**src/rtl/vram_scanout_reader.sv**
```systemverilog
// Read-only VRAM port B client: walks one RGB888 frame, packs R,G,B bytes into pixels,
// buffers them in a small FIFO and presents a valid/ready stream with SOF/EOL sidebands.
module vram_scanout_reader #(
   parameter int unsigned H_RES      = 320,
   parameter int unsigned V_RES      = 240,
   parameter int unsigned BASE_ADDR  = 0,
   parameter int unsigned FIFO_DEPTH = 8
) (
   input  logic        i_clk,
   input  logic        i_rst,
   input  logic        i_frame_start,
   output logic [17:0] o_vram_addr,
   output logic        o_vram_we,
   input  logic [7:0]  i_vram_q,
   output logic        o_pix_valid,
   input  logic        i_pix_ready,
   output logic [23:0] o_pix_rgb,
   output logic        o_pix_sof,
   output logic        o_pix_eol,
   output logic        o_busy
);

   localparam int unsigned AW   = $clog2(FIFO_DEPTH);
   localparam int unsigned CW   = AW + 1;
   localparam int unsigned CW1  = CW + 1;
   localparam int unsigned XW   = (H_RES > 1) ? $clog2(H_RES) : 1;
   localparam int unsigned YW   = (V_RES > 1) ? $clog2(V_RES) : 1;
   localparam logic [17:0] BASE = 18'(BASE_ADDR);

   typedef enum logic [2:0] {StIdle, StRdR, StRdG, StRdB, StDone} state_t;
   // Lane of the byte VRAM returns this cycle, i.e. what was issued last cycle
   typedef enum logic [1:0] {TagNone, TagR, TagG, TagB} tag_t;

   state_t          r_state;
   tag_t            r_tag;
   logic [17:0]     r_addr;
   logic            r_busy;
   logic [XW-1:0]   r_x;
   logic [YW-1:0]   r_y;
   logic [7:0]      r_byte_r;
   logic [7:0]      r_byte_g;
   logic            r_sb_sof;
   logic            r_sb_eol;
   logic            r_pending;
   logic [25:0]     r_mem [FIFO_DEPTH];
   logic [AW-1:0]   r_wr_ptr;
   logic [AW-1:0]   r_rd_ptr;
   logic [CW-1:0]   r_count;

   logic            w_credit;
   logic            w_push;
   logic            w_pop;
   logic            w_last_x;
   logic            w_last_y;
   logic [25:0]     w_head;

   // A pixel read may only start when its FIFO slot is already guaranteed
   assign w_credit = ({1'b0, r_count} + CW1'(r_pending)) < CW1'(FIFO_DEPTH);
   assign w_push   = (r_tag == TagB);
   assign w_pop    = o_pix_valid && i_pix_ready;
   assign w_last_x = (r_x == XW'(H_RES - 1));
   assign w_last_y = (r_y == YW'(V_RES - 1));
   assign w_head   = r_mem[r_rd_ptr];

   assign o_vram_addr = r_addr;
   assign o_vram_we   = 1'b0;
   assign o_busy      = r_busy;
   assign o_pix_valid = (r_count != '0);
   assign o_pix_rgb   = o_pix_valid ? w_head[23:0] : 24'd0;
   assign o_pix_sof   = o_pix_valid && w_head[25];
   assign o_pix_eol   = o_pix_valid && w_head[24];

   always_ff @(posedge i_clk) begin
      if (i_rst) begin
         r_state   <= StIdle;
         r_tag     <= TagNone;
         r_addr    <= '0;
         r_busy    <= 1'b0;
         r_x       <= '0;
         r_y       <= '0;
         r_byte_r  <= '0;
         r_byte_g  <= '0;
         r_sb_sof  <= 1'b0;
         r_sb_eol  <= 1'b0;
         r_pending <= 1'b0;
      end else if (i_frame_start) begin
         r_state   <= StRdR;
         r_tag     <= TagNone;
         r_addr    <= BASE;
         r_busy    <= 1'b1;
         r_x       <= '0;
         r_y       <= '0;
         r_pending <= 1'b0;
      end else begin
         r_tag <= TagNone;
         if (w_push) r_pending <= 1'b0;
         if (r_tag == TagR) r_byte_r <= i_vram_q;
         if (r_tag == TagG) r_byte_g <= i_vram_q;
         case (r_state)
            StRdR: begin
               if (w_credit) begin
                  r_state   <= StRdG;
                  r_addr    <= r_addr + 18'd1;
                  r_tag     <= TagR;
                  r_pending <= 1'b1;
               end
            end
            StRdG: begin
               r_state <= StRdB;
               r_addr  <= r_addr + 18'd1;
               r_tag   <= TagG;
            end
            StRdB: begin
               r_tag    <= TagB;
               r_sb_sof <= (r_x == '0) && (r_y == '0);
               r_sb_eol <= w_last_x;
               if (w_last_x && w_last_y) begin
                  r_state <= StDone;
                  r_busy  <= 1'b0;
               end else begin
                  r_state <= StRdR;
                  r_addr  <= r_addr + 18'd1;
                  if (w_last_x) begin
                     r_x <= '0;
                     r_y <= r_y + YW'(1);
                  end else begin
                     r_x <= r_x + XW'(1);
                  end
               end
            end
            default: ;
         endcase
      end
   end

   always_ff @(posedge i_clk) begin
      if (i_rst || i_frame_start) begin
         r_wr_ptr <= '0;
         r_rd_ptr <= '0;
         r_count  <= '0;
      end else begin
         if (w_push) r_wr_ptr <= r_wr_ptr + AW'(1);
         if (w_pop)  r_rd_ptr <= r_rd_ptr + AW'(1);
         if (w_push && !w_pop)      r_count <= r_count + CW'(1);
         else if (!w_push && w_pop) r_count <= r_count - CW'(1);
      end
   end

   always_ff @(posedge i_clk) begin
      if (w_push) r_mem[r_wr_ptr] <= {r_sb_sof, r_sb_eol, r_byte_r, r_byte_g, i_vram_q};
   end

endmodule

```
**config.mk**
```make
export PLATFORM = asap7
export DESIGN_NAME = vram_scanout_reader
export DESIGN_NICKNAME = d
export VERILOG_FILES = /design/src/rtl/vram_scanout_reader.sv
export SDC_FILE = /design/constraint.sdc
export NUM_CORES = 1
export LEC_CHECK = 0
export BUFFER_PORTS_ARGS = -buffer_cell BUFx2_ASAP7_75t_R
export CAP_MARGIN = 10
export CORE_MARGIN = 0.75
export CORE_UTILIZATION = 60
export CORNER = TC
export DETAILED_ROUTE_END_ITERATION = 10
export GPL_TIMING_DRIVEN = 0
export PLACE_DENSITY = 0.83
export SYNTH_ARGS = -nofsm -noshare
export SYNTH_HDL_FRONTEND = slang
export SYNTH_SLANG_ARGS = --single-unit
```
**constraint.sdc**
```tcl
# times in ps, capacitances in fF
create_clock -name i_clk -period 370 [get_ports i_clk]
set_input_delay 0 -clock i_clk [delete_from_list [all_inputs] [get_ports i_clk]]
set_output_delay 0 -clock i_clk [all_outputs]
set_load 1 [all_outputs]
```
---- After elaboration in Yosys (flattened, before gate mapping) ----
Memory sizes are Yosys's and may differ from the RTL's. A register that Yosys moved wholly into a read port is not among the register bits.
Index checks and enable logic that the tools add are counted.
storage, ports and cells
  memories kept ........................... 1
  RAM bits ................................ 208
  logic and storage cells ................. 89
  input port bits ......................... 12
  register bits after elaboration ......... 70
memory list
  memory  words  bits a word  rd ports  clocked after Yosys merged registers in  wr ports  RTL line  source
  r_mem   8      26           1         1                                        1         45        logic [25:0] r_mem [FIFO_DEPTH];
cells by class
  order comparisons ....................... 1
  muxes and demuxes ....................... 23
  add/subtract/negate cells ............... 8
  bitwise gates (word level) .............. 2
  equal/unequal tests ..................... 11
  reductions and logical operators ........ 28
operators by type and width
  cell                                                  number
  case mux 18 bit (3 select lines)                      1
  two-way mux 18 bit                                    2
  two-way mux 24 bit                                    1
  adder 18 x 1 -> 18 bit (second input constant)        1
  AND reduction 2 bit                                   7
  two-way mux 3 bit                                     4
  two-way mux 1 bit                                     10
  adder 9 x 1 -> 9 bit (second input constant)          1
  equality test 9 bit (second input constant)           1
  zero test 9 bit                                       1
  two-way mux 9 bit                                     1
  case mux 3 bit (3 select lines)                       1
  adder 8 x 1 -> 8 bit (second input constant)          1
  equality test 8 bit (second input constant)           1
  zero test 8 bit                                       1
  two-way mux 4 bit                                     2
  nonzero test 4 bit                                    2
  logical AND 1 bit                                     7
  adder 3 x 1 -> 3 bit (second input constant)          2
  equality test 3 x 2 -> 1 bit (second input constant)  2
  case mux 2 bit (3 select lines)                       1
  AND reduction 3 bit                                   2
  nonzero test 2 bit                                    3
  adder 4 x 1 -> 5 bit                                  1
  13 further kinds                                      17

---- Logic depth before layout (Yosys ltp) ----
  depth after elaboration ................. 5
  gate-level depth with buffers ........... 10

---- Least setup slack after synthesis ----
No wires, ideal clock.
  kind .................................... flip-flop to flip-flop
  start ................................... register r_count[1]
  end ..................................... register r_count[2]
  stages on the path, launching flop included .. 11
  setup slack ............................. 23.8 ps
  setup time .............................. 17.3 ps
  path buffers ............................ 2
  arrival ................................. 328.9 ps
  required time ........................... 352.7 ps
  path through ............................ DFFHQNx1 -> AND3x1 -> NAND2x1 -> BUFx2 -> BUFx2 -> AO21x1 -> FAx1 -> AND4x1 -> AO21x1 -> XNOR2x2 -> AND2x2
on the way
  longest elaborated chain between the ends .. 5
  elaborated cells on any way between the ends .. 10
  those cells by class .................... add/sub (2); mux (2); reduce/logical (6)
RTL lines
  what                                                            RTL line  source
  from (decl)                                                     48        logic [CW-1:0] r_count;
  from (signal assigned)                                          144       if (w_push && !w_pop) r_count <= r_count + CW'(1);
  from (signal assigned)                                          145       else if (!w_push && w_pop) r_count <= r_count - CW'(1);
  nonzero test 4 bit *                                            68        assign o_pix_valid = (r_count != '0);
  named net o_pix_valid                                           15        output logic o_pix_valid,
  logical AND 1 bit *                                             60        assign w_pop = o_pix_valid && i_pix_ready;
  zero test 1 bit                                                 144
  logical AND 1 bit                                               144
  two-way mux 4 bit / nonzero test 2 bit (equally long branches)  -
Mark *: on every way through the listed nets, which the timed path passes. The rest lies on a longest branch. The select of a mux whose other input is x is not followed.
A chain may end at the register's enable or synchronous reset.

---- Worst setup path after layout ----
  start ................................... register r_count[0]
  end ..................................... register r_count[2]
on the way
  longest elaborated chain between the ends .. 5
  elaborated cells on any way between the ends .. 10
  those cells by class .................... add/sub (2); mux (2); reduce/logical (6)
RTL lines
  what
  parallel branches: the longest is 5 deep, another holds subtractor 4 x 1 -> 4 bit
Parallel ways; which one is timed is not known. The select of a mux whose other input is x is not followed.

==> flow_metrics.env <==
export IMPL_status="complete, no violations"
export IMPL_start_util_pct=61.01
export IMPL_synthArstFlopShare_pct=0
export IMPL_yosysTopAreaCell="DFFHQNx1"
export IMPL_fin_crit_sh_pct=97.29
export IMPL_ys_seq_area_share_pct=42.95
export IMPL_p_leak_uw=0.2361
export IMPL_placed_area_sq_um=198.2
export IMPL_setup_violations=0
export IMPL_worst_pin_slew_ps=96.87
export IMPL_postSynthAreaPerCell_sq_um=0.1274
export IMPL_worstSetupEndpointType="flip-flop"
export IMPL_max_freq_ghz=2.778
export IMPL_fin_ws_ps=10.01
export IMPL_numCtsBuffers=35
export IMPL_dp_slack_ps=-7.837
export IMPL_clock_latency_ps=93
export IMPL_p_switching_uw=343.7
export IMPL_antenna_cells=0
export IMPL_crit_path_start_kind="flip-flop"
export IMPL_wl_per_cell_um=2.344
export IMPL_vias=13710
export IMPL_clock_sinks=281
export IMPL_drtIter0Drc=357
export IMPL_ys_flop_type="DFFHQNx1"
export IMPL_ys_warn_count=1
export IMPL_netlist_area_sq_um=190.8
export IMPL_cap_viol_max_count=0
export IMPL_via_per_inst=7.659
export IMPL_first_global_vias=12490
export IMPL_slew_headroom_pct=69.73
export IMPL_finalNonFillerCells=1790
export IMPL_dieArea_sq_um=373.7
export IMPL_finalNetCount=1652
export IMPL_stdcell_area_sq_um=211.1
export IMPL_comb_power_share_pct=2.9
export IMPL_cts_root_buffer="BUFx4"
export IMPL_grt_util_m2_pct=31.90
export IMPL_cts_tree="done"
export IMPL_use_m4_pct=2.853
export IMPL_hp_class="in2reg"
export IMPL_clkPwrFrac_pct=43.3
export IMPL_synth_cells=1498
export IMPL_grt_util_m3_pct=29.27
export IMPL_synthToLayoutAreaGrowth_pct=10.67
export IMPL_port_buffers=49
export IMPL_finalCriticalPeriod_ps=360.0
export IMPL_seqPwrFrac_pct=53.8
export IMPL_critPathArrivalTime_ps=448
export IMPL_grt_pass1_wl_um=6433
export IMPL_gr_total_overflow=0
export IMPL_grt_total_usage_pct=13.67
export IMPL_cts_buffer_depth=3
export IMPL_finalHoldViolations=0
export IMPL_core_area_sq_um=312.7
export IMPL_synth_top_area_share_pct=42.95
export IMPL_synth_commonest_cells="281 x DFFHQNx1, 237 x NAND2x1, 145 x INVx1, 131 x OA21x2"
export IMPL_synth_distinct_cells=30
export IMPL_required_ps=458
export IMPL_drc_errors=0
export IMPL_hpwl_um=2945
export IMPL_clkTransAtPathRegs_ps=15
export IMPL_cp_max_fo=10
export IMPL_rows=65
export IMPL_htreeDepth=2
export IMPL_place_inst=1677
export IMPL_ant_nets=0
export IMPL_yosysMostFrequentCell="DFFHQNx1"
export IMPL_syn_nets=1511
export IMPL_ys_seq_elements=281
export IMPL_rsz0062_at_grt="false"
export IMPL_busiest_layer="M2"
export IMPL_peakVddDrop_mv=2.747
export IMPL_die_h_um=19.33
export IMPL_finalSetupTns_ps=0
export IMPL_final_max_slew_violation_count=0
export IMPL_num_io_pins=59
export IMPL_criticalPathCategory="reg2reg"
export IMPL_wl_um=4196
export IMPL_dr_pass1_iters=4
export IMPL_p_per_area_nw_per_um2=8051
export IMPL_gp_congestion=0.5946
export IMPL_die_w_um=19.33
export IMPL_intPower_uw=1356
export IMPL_switching_share_pct=20.22
export IMPL_grt_max_degree=12
export IMPL_drive_above_1_share_pct=41.33
export IMPL_synthTopCellsByArea="DFFHQNx1 43%, NAND2x1 11%, OA211x2 7.7%, OA21x2 7.0%, BUFx2 4.8%"
export IMPL_finClkSkew_ps=5.982
-- path summary, 6_finish.rpt --
check	startpoint	endpoint	slack (ps)	cells after the start
setup reg to reg	r_count[0]	r_count[2]	10	10
hold reg to reg	r_mem[2][17]	r_mem[2][17]	55	1
setup / recovery	r_count[0]	r_count[2]	10	10
hold / removal	i_pix_ready	r_count[2]	10	6
-- through the flow --
step	hold WS (ps)	power, uW	util, %
3_5_place_dp	22.29	983.1	63.36
4_1_cts	6.087	1700	67.42
3_3_place_gp	21.40	982.6	63.36
5_1_grt	4.976	1731	67.52
6_report	10.21	1700	67.52
2_1_floorplan	-4.307	974.6	-
-- what timing repair did --
action / CTS / global route
gates resized for setup: 10 / 14
setup buffers: 1 / 0
hold buffers: 54 / 0
cloned: 0 / 0
pin swaps: 0 / 0
hold endpoints to repair: 124 / 0
endpoints found under the setup margin: 27 / 27
-- cell families (layout without fill, tap and decap cells) --
group	Yosys count	after routing	share of synthesized area [%]
simple gates	558	558	26.02
compound gates	367	367	21.22
flops	281	281	42.95
buf+inv	274	436	8.337
xor+xnor	16	16	1.345
fa+ha+maj	1	1	0.1070
other cells	1	1	0.02293
-- cells in the final DEF, fill, tap and decap left out, types with 10 or more instances in the layout --
cell type    n
DFFHQNx1   280
NAND2x1    237
BUFx2      227
INVx1      144
OA21x2     131
OA211x2    126
OR3x1       97
AND2x2      91
AOI21x1     74
AND3x1      55
BUFx8       32
OR2x2       25
NOR2x1      19
OAI21x1     18
AO21x1      16
AND4x1      12
XNOR2x2     11
OR4x1       11
BUFx3       10
-- registers in the layout (all words and copies together), names as in the netlist, 2 cells and up, named ones only --
| register | flops |
|---|---|
| r_mem | 208 |
| r_tag | 2 |
| r_y | 8 |
| r_count | 4 |
| r_x | 9 |
| r_wr_ptr | 3 |
| r_byte_r | 8 |
| o_vram_addr | 18 |
| r_rd_ptr | 3 |
| r_state | 3 |
| r_byte_g | 8 |
-- layout make-up --
type | instances | area (sq um)
fill | 1530 | 101.6
inverter | 145 | 6.357
timing repair buffer | 104 | 7.596
multi-input combinational | 942 | 92.90
sequential | 281 | 81.95
clock buffer | 58 | 8.486
tap | 130 | 3.791
buffer | 129 | 10.02
tie | 1 | 0.04374
-- power by group through the flow --
stage,sequential [uW],combinational (uW),clock [uW]
finish,915,49.0,736
global route,914,51.0,766
detailed placement,943,39.8,0
CTS,915,48.5,737
floorplan,943,31.7,0
global placement,943,39.4,0
-- per-layer routing --
| metal | vias to the layer above | wire length [um] |
|---|---|---|
| M6 | 2 | 0 |
| M1 | 5235 | - |
| M2 | 7408 | 1514 |
| M7 | - | 0 |
| M3 | 972 | 2090 |
| M5 | 4 | 77 |
| M4 | 89 | 514 |
-- worst max-delay path: stages, from the launching register on --
cell and delay [ps]:
DFFHQNx1 62, AND3x1 36, NAND2x1 20, BUFx3 34, BUFx3 33, AO21x1 29, FAx1 31, AND4x1 37
AO21x1 18, XNOR2x2 35, AND2x2 19
Note: power is estimated with default switching activity, not from simulation.
